$ cat src/rtl/fetch_sched.sv
// rtl/fetch_sched.sv - round-robin instruction fetch scheduler with in-order outstanding queue
module fetch_sched #(
  parameter int N_CNTX   = 8,
  parameter int LEN_WORD = 32,
  parameter int DEPTH    = 4
) (
  input  logic                clk,
  input  logic                rstn,
  input  logic [N_CNTX-1:0]   cntx_pending,
  output logic [N_CNTX-1:0]   grant,
  input  logic [LEN_WORD-1:0] grant_pc,
  output logic                grant_taken,
  output logic                mem_req,
  output logic [LEN_WORD-1:0] mem_addr,
  input  logic                mem_ack,
  input  logic                mem_valid,
  input  logic [LEN_WORD-1:0] mem_data,
  input  logic                kill_valid,
  input  logic [N_CNTX-1:0]   kill_mask,
  output logic                out_valid,
  input  logic                out_accept,
  output logic [LEN_WORD-1:0] out_instr,
  output logic [LEN_WORD-1:0] out_pc,
  output logic [N_CNTX-1:0]   out_cntx,
  output logic                proto_err
);
  localparam int AW = $clog2(DEPTH);
  localparam int CW = (N_CNTX > 1) ? $clog2(N_CNTX) : 1;

  logic [CW-1:0]       rr;
  logic [AW:0]         head, tail, fill, count;
  logic [AW-1:0]       hidx, tidx, fidx;
  logic [LEN_WORD-1:0] pc_q    [DEPTH];
  logic [LEN_WORD-1:0] instr_q [DEPTH];
  logic [N_CNTX-1:0]   cntx_q  [DEPTH];
  logic [DEPTH-1:0]    killed_q, filled_q;

  logic [N_CNTX-1:0]   eligible, grant_c;
  logic [CW-1:0]       grant_idx, cand;
  logic                found;
  logic                full, occupied, head_kill, awaiting, fill_ok, pop;

  // Pointers carry one extra wrap bit so full/empty and "no awaiting entry" are unambiguous
  assign hidx  = head[AW-1:0];
  assign tidx  = tail[AW-1:0];
  assign fidx  = fill[AW-1:0];
  assign count = tail - head;
  assign full  = count[AW];

  assign eligible = cntx_pending & ~(kill_valid ? kill_mask : '0);

  always_comb begin
    grant_c   = '0;
    grant_idx = '0;
    found     = 1'b0;
    cand      = '0;
    for (int i = 0; i < N_CNTX; i++) begin
      cand = CW'((int'(rr) + i) % N_CNTX);
      if (!found && eligible[cand]) begin
        found          = 1'b1;
        grant_idx      = cand;
        grant_c[cand]  = 1'b1;
      end
    end
  end

  assign grant       = rstn ? grant_c : '0;
  assign mem_req     = (|grant) & ~full;
  assign mem_addr    = grant_pc;
  assign grant_taken = mem_req & mem_ack;

  assign occupied  = (count != '0);
  assign head_kill = kill_valid & (|(cntx_q[hidx] & kill_mask));
  assign out_valid = occupied & filled_q[hidx] & ~killed_q[hidx] & ~head_kill;
  // Killed heads drain on their own once their memory return has landed
  assign pop       = occupied & filled_q[hidx] & (killed_q[hidx] | head_kill | out_accept);
  assign out_instr = out_valid ? instr_q[hidx] : '0;
  assign out_pc    = out_valid ? pc_q[hidx]    : '0;
  assign out_cntx  = out_valid ? cntx_q[hidx]  : '0;

  assign awaiting = (fill != tail);
  assign fill_ok  = mem_valid & awaiting;

  always_ff @(posedge clk or negedge rstn) begin
    if (!rstn) begin
      head      <= '0;
      tail      <= '0;
      fill      <= '0;
      rr        <= '0;
      killed_q  <= '0;
      filled_q  <= '0;
      proto_err <= 1'b0;
    end else begin
      if (kill_valid) begin
        for (int i = 0; i < DEPTH; i++) begin
          if (|(cntx_q[i] & kill_mask)) killed_q[i] <= 1'b1;
        end
      end
      if (grant_taken) begin
        killed_q[tidx] <= 1'b0;
        filled_q[tidx] <= 1'b0;
        tail           <= tail + 1'b1;
        rr             <= (int'(grant_idx) == N_CNTX - 1) ? '0 : grant_idx + 1'b1;
      end
      if (fill_ok) begin
        filled_q[fidx] <= 1'b1;
        fill           <= fill + 1'b1;
      end else if (mem_valid) begin
        proto_err <= 1'b1;
      end
      if (pop) head <= head + 1'b1;
    end
  end

  always_ff @(posedge clk) begin
    if (grant_taken) begin
      pc_q[tidx]   <= grant_pc;
      cntx_q[tidx] <= grant;
    end
    if (fill_ok) instr_q[fidx] <= mem_data;
  end
endmodule

$ cat config.mk
export PLATFORM = ihp-sg13g2
export DESIGN_NAME = fetch_sched
export DESIGN_NICKNAME = d
export VERILOG_FILES = /design/src/rtl/fetch_sched.sv
export SDC_FILE = /design/constraint.sdc
export NUM_CORES = 1
export LEC_CHECK = 0
export BUFFER_PORTS_ARGS = -buffer_cell sg13g2_buf_2
export CORE_MARGIN = 20
export CORE_UTILIZATION = 53
export CTS_CLUSTER_SIZE = 4
export DETAILED_ROUTE_END_ITERATION = 8
export PLACE_DENSITY_LB_ADDON = 0.08
export SYNTH_ARGS = -nofsm -noshare
export SYNTH_HDL_FRONTEND = slang
export SYNTH_SLANG_ARGS = --single-unit
$ cat constraint.sdc
create_clock -name clk -period 2.3 [get_ports clk]
set_input_delay 0.23 -clock clk [delete_from_list [all_inputs] [get_ports clk]]
set_output_delay 0.23 -clock clk [all_outputs]
set_load 0.01 [all_outputs]
==> flow_summary_export.csv, run 1 <==
group,metric,value,unit
outcome,status,"complete, but fails checks",
outcome,violations,"fanout limit, setup timing",
synth,netlist_top_cells_count,"dfrbpq_1 (309), mux2_1 (303), buf_1 (99), mux4_1 (82), nor2b_1 (68)",
synth,netlist_area,0.0290,mm^2
timing,fin_ws,-0.519,ns
cells_and_area,ff_latch_area,0.0151,mm^2
cells_and_area,multiInputGateArea,0.0124,mm^2
timing,skew,0.00912,ns
detailed_routing,drtAntennaViolNets,0,
cells_and_area,drive_gt1_share,22.1,%
timing,fanout_violations,1,
detailed_routing,wl_per_cell,30.5,um
placement,place_ws,-0.330,ns
pwr,powerDensity,787,mW/mm^2
setup_path,rr_worst_depth,17,
global_routing,grt-ovfl-total,0,
timing,fmax,0.355,GHz
timing,hold_viol_final,0,
clocking,cts_sinks,309,
worst_hold_path,hp-class,"in2reg",
clocking,clock_latency,0.39,ns
global_routing,grt_pass1_vias,12600,
timing,worst_pin_slew,0.528,ns
cells_and_area,area.growth.synth_to_final,35.6,%
cells_and_area,layout.cells.non_filler,1983,
detailed_routing,vias,11500,
synth,syn_inst,1229,
synth,synth-compound-area-share,3.76,%
timing,setup_viol,184,
clocking,cts_buffer_depth,3,
floorplanning,tap_cells,0,
synth,synth_top_area_share,52.2,%
setup_path,crit_family,"simple AND/OR/NAND/NOR gates",
detailed_routing,wl,60.4,mm
clocking,cts_tree,"built",
synth,ys_top_cells_by_area,"dfrbpq_1 (52%), mux2_1 (19%), mux4_1 (11%), buf_1 (2.5%), nor2b_1 (2.1%)",
detailed_routing,drc,0,
setup_path,critPathKind,"reg2out",
clocking,cts_buffers,95,
setup_path,slowest_delay,0.31,ns
setup_path,cp-start-kind,"flop",
synth,yosysTopAreaCell,"dfrbpq_1",
timing,min_period,2.82,ns
timing,rsz0062_at_grt,"yes",
global_routing,grt_antenna_before_repair,0,
detailed_routing,dr.pass1.iters,4,
detailed_routing,drtIter0Drc,634,
clocking,cts_root_buf,"buf_8",
setup_path,cp_cell_sequence,"buf_8, mux2_1, a22oi_1, mux4_1, buf_8, buf_2, mux2_1, nand3_1, and4_1, nand4_1, nor4_2, buf_2, nor3_2, buf_2",
timing,totalNegativeSetupSlack,-60.06,ns
placement,post-dp-hpwl,45.0,mm
setup_path,crit_buf_inv,5,
floorplanning,row_count,61,
clocking,clk_pin_slew,0.02,ns
synth,synth_mux_area_share,29.7,%
synth,ys_seq_area_share,52.2,%
setup_path,cpMaxStageDelayCell,"mux4_1",
placement,portBuffers,201,
floorplanning,die_y,274,um
synth,synth_warnings,1,
cells_and_area,antenna_cells,0,
pwr,p_total,30.9,mW
synth,yosys_register_bits,309,
synth,synth_ff_type,"dfrbpq_1",
placement,place_inst,1837,
synth,yosys.area_share.simple,7.96,%
timing,timing.final.max_slew_violations,0,
setup_path,end_kind,"primary output",
setup_path,path_depth,14,
setup_path,critPathRequiredTime,2.07,ns
detailed_routing,vias_per_cell,5.78,
synth,synth_xor_area_share,0.951,%
worst_hold_path,hold_depth,2,
synth,yosysMostFrequentCell,"dfrbpq_1",
run,drv_cap,0,
floorplanning,die_area,0.0750,mm^2
setup_path,critical_path_arrival,2.59,ns
timing,timing.final.crit_share,123,%
setup_path,critPathMaxFanout,5,
synth,ys_types,35,
placement,gp_congestion,0.587,
global_routing,gr-usage-all-layers,10.3,%
floorplanning,io_pins,202,
setup_path,cp_common_cell,"buf_2",
synth,synth_comb_area_leader,"multiplexers",
pwr,vdd_drop_max,0.0122,V
global_routing,grt_max_degree,17,
pwr,power_leakage,1270,nW
cells_and_area,fill_cells,2232,
floorplanning,die_w,274,um
clocking,cts_max_level,4,
timing,maxSlewHeadroom,79.0,%
floorplanning,initial_core_util,53.8,%
synth,avgSynthCellArea,23.6,um^2
cells_and_area,layout.nets,2067,
global_routing,grt_pass1_wl,91.4,mm
floorplanning,core_area,0.0539,mm^2
worst paths after layout:
kind	start	end	slack, ns
setup / recovery	rr[0]$_DFFE_PN0P_	grant_taken	-0.52
hold / removal	mem_data[6]	instr_q[1][6]$_DFFE_PP_	0.06
setup reg to reg	rr[0]$_DFFE_PN0P_	pc_q[1][6]$_DFFE_PP_	-0.46
hold reg to reg	head[2]$_DFFE_PN0P_	head[2]$_DFFE_PN0P_	0.29
max in group asynchronous	rstn	fill[1]$_DFFE_PN0P_	1.69
min in group asynchronous	rstn	killed_q[2]$_DFF_PN0_	0.30
layout make-up:
type	instances	area share, %
clock inverters	2	0.0323
inverters	19	0.281
repair buffers	511	13.1
multi-input cells	757	31.6
flip-flops and latches	309	38.5
tie cells	288	5.31
clock buffers	97	11.1
metrics by stage:
step / instance area, um^2 / util, % / hold WS, ns
2_1_floorplan: 31500 / - / 0.268
3_3_place_gp: 33900 / 62.9 / 0.280
3_5_place_dp: 33900 / 62.9 / 0.283
4_1_cts: 38700 / 71.9 / 0.0118
5_1_grt: 39300 / 73.0 / 0.00256
6_report: 39300 / 73.0 / 0.0572
worst reg2reg max path, stage by stage (launching register included):
cell	delay, ns
dfrbpq_2	0.22
buf_8	0.10
mux2_1	0.14
a22oi_1	0.11
buf_1	0.10
mux4_1	0.27
buf_2	0.12
nor4_2	0.25
nand3_1	0.13
o21ai_1	0.15
nand3b_1	0.13
nor4_2	0.07
buf_2	0.10
nor4_1	0.22
buf_2	0.17
buf_8	0.10
buf_2	0.10
mux2_1	0.16
flip-flops by register name (all words and copies together) (netlist names):
| signal | flops |
|---|---|
| instr_q | 128 |
| pc_q | 128 |
| cntx_q | 32 |
| filled_q | 4 |
| killed_q | 4 |
| fill | 3 |
| head | 3 |
| rr | 3 |
| tail | 3 |
| proto_err | 1 |
metal layers:
| layer | GRT usage [%] | up-vias | wire length, um |
|---|---|---|---|
| Metal1 | - | 6031 | - |
| Metal2 | 23.3 | 5219 | 30400 |
| Metal3 | 18.2 | 213 | 28800 |
| Metal4 | 0.182 | 8 | 1160 |
| Metal5 | 0 | - | 68 |
logic make-up after synthesis:
group                     Yosys count
and+or+nand+nor                   253
AOI/OAI and AO/OA                 100
DFF                               309
xor gates and xnor gates           19
other                               1
buffers and inverters             162
muxes                             385
power breakdown:
part	total, mW	switching, mW	internal (mW)
logic	11.1	4.58	6.49
clock network	8.24	2.18	6.07
registers	11.6	0.925	10.7
total	30.9	7.68	23.3
cells in the final DEF, fill, tap and decap left out, types with 4 or more instances in the layout:
master / count
buf_4: 15
nand3_1: 13
nand2_1: 36
inv_1: 18
or2_1: 6
nor4_2: 4
tiehi: 288
nor2_2: 8
buf_2: 247
o21ai_1: 24
xor2_1: 5
a221oi_1: 23
a22oi_1: 31
buf_16: 105
and2_1: 18
nand3b_1: 10
buf_1: 206
xnor2_1: 14
buf_8: 35
nor4_1: 9
nor2b_1: 65
nand2b_1: 16
mux4_1: 82
mux2_1: 303
nor3_1: 13
a21oi_2: 7
nand4_1: 12
dfrbpq_1: 306
a21oi_1: 14
nor2_1: 24
timing repair:
| item | in CTS | in global routing |
|---|---|---|
| setup buffers | 34 | 19 |
| pin swaps | 25 | 36 |
| cloned | 0 | 0 |
| endpoints found under the setup margin | 257 | 257 |
| hold buffers | 0 | 0 |
| resized for setup | 42 | 72 |
No activity file was read; power rests on OpenSTA's default activity.
==> run 2: changes to the inputs <==
--- a/config.mk
+++ b/config.mk
@@ -5,7 +5,7 @@
 export SDC_FILE = /design/constraint.sdc
 export NUM_CORES = 1
 export LEC_CHECK = 0
-export BUFFER_PORTS_ARGS = -buffer_cell sg13g2_buf_2
+export BUFFER_PORTS_ARGS = -buffer_cell sg13g2_buf_4
 export CORE_MARGIN = 20
 export CORE_UTILIZATION = 53
 export CTS_CLUSTER_SIZE = 4
==> run 2 against run 1 <==
- the flow still finishes with violations (fanout limit, setup timing)
- sequential cell count did not move
- setup slack got worse by 0.19 ns
- maximum frequency fell by 6.4%
- non-clock buffer count rose by 101
- first-iteration DRC count rose by 1.7%
- critical path depth rose by 3
- combinational power rose by 19%
- final cell count rose by 5.1%
- largest cell class unchanged
==> flow_summary_export.csv, run 2 (synthesis results as in run 1) <==
group,metric,value,unit
outcome,status,"complete, but fails checks",
outcome,violations,"fanout limit, setup timing",
detailed_routing,drtAntennaViolNets,0,
timing,skew,0.0132,ns
floorplanning,tap_cells,0,
timing,fin_ws,-0.713,ns
pwr,vdd_drop_max,0.0253,V
detailed_routing,wl_per_cell,30.2,um
run,drv_cap,0,
global_routing,grt_pass1_vias,13000,
global_routing,grt_pass1_wl,96.4,mm
timing,fin_hold_ws,0.0381,ns
clocking,clock_latency,0.40,ns
floorplanning,die_w,274,um
detailed_routing,dr.pass1.iters,4,
global_routing,grt-ovfl-total,0,
global_routing,gr-usage-all-layers,10.8,%
timing,hold_viol_final,0,
detailed_routing,drc,0,
clocking,cts_sinks,309,
cells_and_area,area.growth.synth_to_final,45.6,%
global_routing,grt_antenna_before_repair,0,
placement,portBuffers,201,
pwr,powerDensity,784,mW/mm^2
setup_path,cp-start-kind,"flop",
clocking,clk_pin_slew,0.02,ns
placement,post-dp-hpwl,44.9,mm
timing,worst_pin_slew,0.567,ns
setup_path,end_kind,"primary output",
cells_and_area,reg_top3,"instr_q: 128 flops, pc_q: 128 flops, cntx_q: 32 flops",
floorplanning,initial_core_util,53.8,%
cells_and_area,drive_gt1_share,23.9,%
floorplanning,io_pins,202,
timing,fanout_violations,1,
clocking,cts_root_buf,"buf_8",
cells_and_area,final_cell_mix,"dfrbpq_1 (306), mux2_1 (303), tiehi (288)",
cells_and_area,layout.nets,2168,
floorplanning,die_area,0.0750,mm^2
worst_hold_path,hp-class,"in2reg",
timing,setup_viol,187,
setup_path,critPathKind,"reg2out",
clocking,cts_max_level,4,
placement,gp_congestion,0.583,
detailed_routing,vias,12000,
detailed_routing,drtIter0Drc,645,
timing,timing.final.max_slew_violations,0,
floorplanning,core_area,0.0539,mm^2
setup_path,cp_common_cell,"buf_8",
cells_and_area,final_common_cell,"dfrbpq_1",
setup_path,critPathMaxFanout,8,
setup_path,cp_cell_sequence,"buf_8, buf_8, mux2_1, a22oi_1, buf_1, buf_2, mux4_1, buf_2, nor2_1, a221oi_1, o21ai_1, or2_1, nor4_2, buf_2, nor3_2, buf_8, buf_8",
setup_path,slowest_delay,0.23,ns
global_routing,grt_max_degree,17,
setup_path,critPathRequiredTime,2.07,ns
timing,fmax,0.332,GHz
timing,maxSlewHeadroom,77.4,%
placement,place_ws,-0.590,ns
clocking,cts_buffer_depth,3,
cells_and_area,antenna_cells,0,
pwr,power_leakage,1180,nW
detailed_routing,vias_per_cell,5.78,
timing,totalNegativeSetupSlack,-103.49,ns
floorplanning,die_y,274,um
clocking,cts_buffers,95,
timing,rsz0062_at_grt,"yes",
timing,min_period,3.01,ns
floorplanning,row_count,61,
setup_path,cpMaxStageDelayCell,"mux4_1",
clocking,cts_tree,"built",
setup_path,critical_path_arrival,2.78,ns
timing,timing.final.crit_share,131,%
detailed_routing,wl,63.0,mm
-- run 2: changes by cell type in the layout (fill, tap and decap cells not counted), moves of 28 or more --
| cell | previous run | this run |
|---|---|---|
| buf_8 | 35 | 70 |
| buf_2 | 247 | 67 |
| nor2b_2 | 3 | 31 |
| nor2b_1 | 65 | 37 |
| buf_4 | 15 | 185 |
| buf_1 | 206 | 254 |
-- run 2: per-stage QoR --
stage               power (mW)  area [um^2]  utilization [%]  std cells
floorplan                 18.8        31500                -       1516
global placement          22.0        35200             65.3       1849
detailed placement        22.2        35200             65.3       1851
CTS                       32.6        42000             77.9       2081
global route              34.4        42200             78.3       2084
finish                    33.1        42200             78.3       2084
-- run 2: power by group --
group	internal, mW	switching, mW
Sequential	10.7	0.934
Combinational	8.06	5.12
Clock	6.07	2.20
-- run 2: path summary, 6_finish.rpt --
path	start	end	slack, ns	cells past startpoint
worst max-delay path	rr[0]$_DFFE_PN0P_	grant_taken	-0.71	17
worst min-delay path	mem_data[16]	instr_q[2][16]$_DFFE_PP_	0.04	2
worst max register to register	rr[0]$_DFFE_PN0P_	tail[1]$_DFFE_PN0P_	-0.71	24
worst min register to register	head[2]$_DFFE_PN0P_	head[2]$_DFFE_PN0P_	0.29	1
max in group asynchronous	rstn	fill[0]$_DFFE_PN0P_	1.45	4
min in group asynchronous	rstn	rr[0]$_DFFE_PN0P_	0.06	1
-- run 2: critical path: cells and delay by family (launching register included) --
family / cells / cell delay, ns
multiplexers: 2 / 0.40
flip-flops: 1 / 0.20
AND/OR/NAND/NOR: 4 / 0.49
AO/OA/AOI/OAI: 3 / 0.46
buffers and inverters: 8 / 0.84
-- run 2: area by class of cell --
cell class / instances / area [um^2]
flip-flops and latches: 309 / 15100
clock inverters: 2 / 12.7
repair buffers: 612 / 7950
fillers: 1951 / 11700
tie cells: 288 / 2090
inverters: 19 / 111
clock buffers: 97 / 4380
multi-input cells: 757 / 12500
-- run 2: layer usage --
layer / wire (um) / track usage (%) / up-vias
Metal3: 28400 / 17.8 / 331
Metal5: 56 / 0 / -
Metal1: - / - / 6236
Metal2: 32500 / 26.0 / 5467
Metal4: 2010 / 0.330 / 12
-- run 2: repair_timing --
item | in CTS | in global routing
endpoints found under the setup margin | 257 | 259
pin swaps | 32 | 25
hold endpoints to repair | 16 | 12
gates resized for setup | 179 | 29
setup buffers | 147 | 26
hold buffers | 9 | 8
==> run 3: changes to the inputs <==
--- a/config.mk
+++ b/config.mk
@@ -11,6 +11,7 @@
 export CTS_CLUSTER_SIZE = 4
 export DETAILED_ROUTE_END_ITERATION = 8
 export PLACE_DENSITY_LB_ADDON = 0.08
+export SETUP_SLACK_MARGIN = 0.4
 export SYNTH_ARGS = -nofsm -noshare
 export SYNTH_HDL_FRONTEND = slang
 export SYNTH_SLANG_ARGS = --single-unit
==> constraint.sdc (replaced) <==
create_clock -name clk -period 2.3 [get_ports clk]
set_input_delay 0.23 -clock clk [delete_from_list [all_inputs] [get_ports clk]]
set_output_delay 0.23 -clock clk [all_outputs]
set_load 0.005 [all_outputs]
==> run 3 against run 2 <==
- the run still ends with fanout limit, setup timing unresolved
- sequential cell count unchanged
- critical path type is now reg2reg
- combinational power increased by 5%
- clock power about the same
- sequential share of layout area decreased by 0.33 points
- critical endpoint is now pc_q[3][24]$_DFFE_PP_
- largest power group unchanged
- non-clock buffer count increased by 8
- clock-buffer cell count unchanged
- critical path depth increased by 5
- maximum frequency increased by 1.5%
- via count increased by 0.42%
==> flow_summary_export.csv, run 3 (synthesis results as in run 1) <==
group,metric,value,unit
cells_and_area,fill_cells,1917,
timing,fmax,0.337,GHz
timing,timing.final.crit_share,129,%
clocking,cts_max_level,4,
global_routing,grt_pass1_vias,13000,
setup_path,path_depth,22,
setup_path,end_kind,"flop",
detailed_routing,dr.pass1.iters,5,
floorplanning,core_area,0.0539,mm^2
setup_path,cp_cell_sequence,"buf_8, mux2_1, a22oi_1, buf_1, mux4_1, buf_2, or4_1, buf_1, buf_1, buf_2, nor2_2, nand3b_1, nand4_1, nor4_2, buf_8, buf_1, buf_8, buf_16, nor4_1, buf_4, buf_8, mux2_1",
setup_path,r2r_setup_slack,-0.67,ns
floorplanning,initial_core_util,53.8,%
placement,post-dp-hpwl,44.8,mm
setup_path,cp-start-kind,"flop",
timing,min_period,2.97,ns
setup_path,crit_buf_inv,12,
cells_and_area,area.growth.synth_to_final,46.9,%
floorplanning,die_area,0.0750,mm^2
detailed_routing,wl_per_cell,29.7,um
cells_and_area,ff_latch_area,0.0151,mm^2
detailed_routing,wl,62.2,mm
detailed_routing,drc,0,
placement,gp_congestion,0.570,
placement,place_inst,1845,
timing,hold_viol_final,0,
worst_hold_path,hp-class,"in2reg",
clocking,clk_pin_slew,0.02,ns
setup_path,critPathRequiredTime,2.56,ns
setup_path,cpMaxStageDelayCell,"mux4_1",
timing,skew,0.0140,ns
setup_path,regToRegStartpoint,"rr[0]$_DFFE_PN0P_",
setup_path,rr_worst_depth,22,
setup_path,slowest_delay,0.24,ns
detailed_routing,vias_per_cell,5.78,
cells_and_area,final_common_cell,"dfrbpq_1",
worst_hold_path,hold_depth,2,
global_routing,grt_max_degree,17,
floorplanning,row_count,61,
detailed_routing,drtAntennaViolNets,0,
setup_path,crit_start,"rr[0]$_DFFE_PN0P_",
clocking,cts_buffers,95,
cells_and_area,layout.cells.non_filler,2092,
floorplanning,tap_cells,0,
pwr,powerDensity,791,mW/mm^2
setup_path,critical_path_arrival,3.23,ns
cells_and_area,antenna_cells,0,
placement,portBuffers,201,
detailed_routing,drtIter0Drc,663,
cells_and_area,final_cell_mix,"dfrbpq_1 (306), mux2_1 (303), tiehi (288)",
pwr,vdd_drop_max,0.0191,V
outcome,status,"complete, but fails checks",
timing,worst_pin_slew,0.638,ns
timing,fin_ws,-0.668,ns
timing,maxSlewHeadroom,74.6,%
pwr,power_leakage,1160,nW
floorplanning,die_y,274,um
timing,rsz0062_at_grt,"yes",
floorplanning,io_pins,202,
cells_and_area,reg_top3,"instr_q: 128 flops, pc_q: 128 flops, cntx_q: 32 flops",
clocking,clock_latency,0.40,ns
timing,timing.final.max_slew_violations,0,
global_routing,grt_antenna_before_repair,0,
clocking,cts_buffer_depth,3,
cells_and_area,multiInputGateArea,0.0127,mm^2
setup_path,crit_family,"buffers and inverters",
clocking,cts_sinks,309,
global_routing,grt-ovfl-total,0,
worst_hold_path,hold_start,"mem_data[15]",
placement,place_ws,-0.343,ns
clocking,cts_root_buf,"buf_8",
global_routing,gr-usage-all-layers,10.5,%
clocking,cts_tree,"built",
timing,setup_viol,251,
run,drv_cap,0,
cells_and_area,layout.nets,2176,
setup_path,critPathMaxFanout,8,
setup_path,critPathKind,"reg2reg",
global_routing,grt_pass1_wl,93.9,mm
floorplanning,die_w,274,um
outcome,violations,"fanout limit, setup timing",
timing,fanout_violations,1,
detailed_routing,vias,12100,
cells_and_area,drive_gt1_share,25.0,%
run 3: final cells by class:
| class | count | share of cell area, % |
|---|---|---|
| Clock inverter | 2 | 0.0298 |
| Timing Repair Buffer | 620 | 19.2 |
| Tie cell | 288 | 4.91 |
| Multi-Input combinational cell | 757 | 29.8 |
| Inverter | 19 | 0.277 |
| Sequential cell | 309 | 35.5 |
| Clock buffer | 97 | 10.3 |
run 3: what timing repair did:
| action | CTS | global route |
|---|---|---|
| pin swaps | 21 | 29 |
| endpoints found under the setup margin | 257 | 260 |
| setup buffers | 65 | 55 |
| endpoints found under the hold margin | 9 | 64 |
| gates cloned | 0 | 0 |
| resized for setup | 124 | 131 |
| hold buffers | 4 | 24 |
run 3: path summary, 6_finish.rpt:
kind                                            end
min in group asynchronous         rr[1]$_DFFE_PN0P_
max in group asynchronous       head[1]$_DFFE_PN0P_
max reg2reg                   pc_q[3][24]$_DFFE_PP_
max                           pc_q[3][24]$_DFFE_PP_
min reg2reg                     fill[2]$_DFFE_PN0P_
min                        instr_q[2][15]$_DFFE_PP_
run 3: layer usage:
layer / vias up / track usage, % / wire (um)
Metal2: 5518 / 25.1 / 32000
Metal3: 318 / 17.7 / 28400
Metal4: 12 / 0.0455 / 1660
Metal1: 6249 / - / -
Metal5: - / 0 / 106
run 3: power by group:
part | switching [mW] | internal (mW)
clock network | 2.19 | 6.07
registers | 0.932 | 10.7
logic | 5.09 | 8.69
total | 8.21 | 25.5
run 3: through the flow:
stage	TNS [ns]	hold WS (ns)	total power, mW	area (um^2)	util, %
final	-108.89	0.0455	33.7	42600	79.0
after CTS	-69.77	0.00242	32.1	40900	75.9
after detailed placement	-48.21	0.281	22.0	35100	65.2
after floorplan	-11.96	0.268	18.7	31500	-
after global routing	-138.40	0.000154	35.0	42600	79.0
after global placement	-43.33	0.279	21.9	35100	65.2
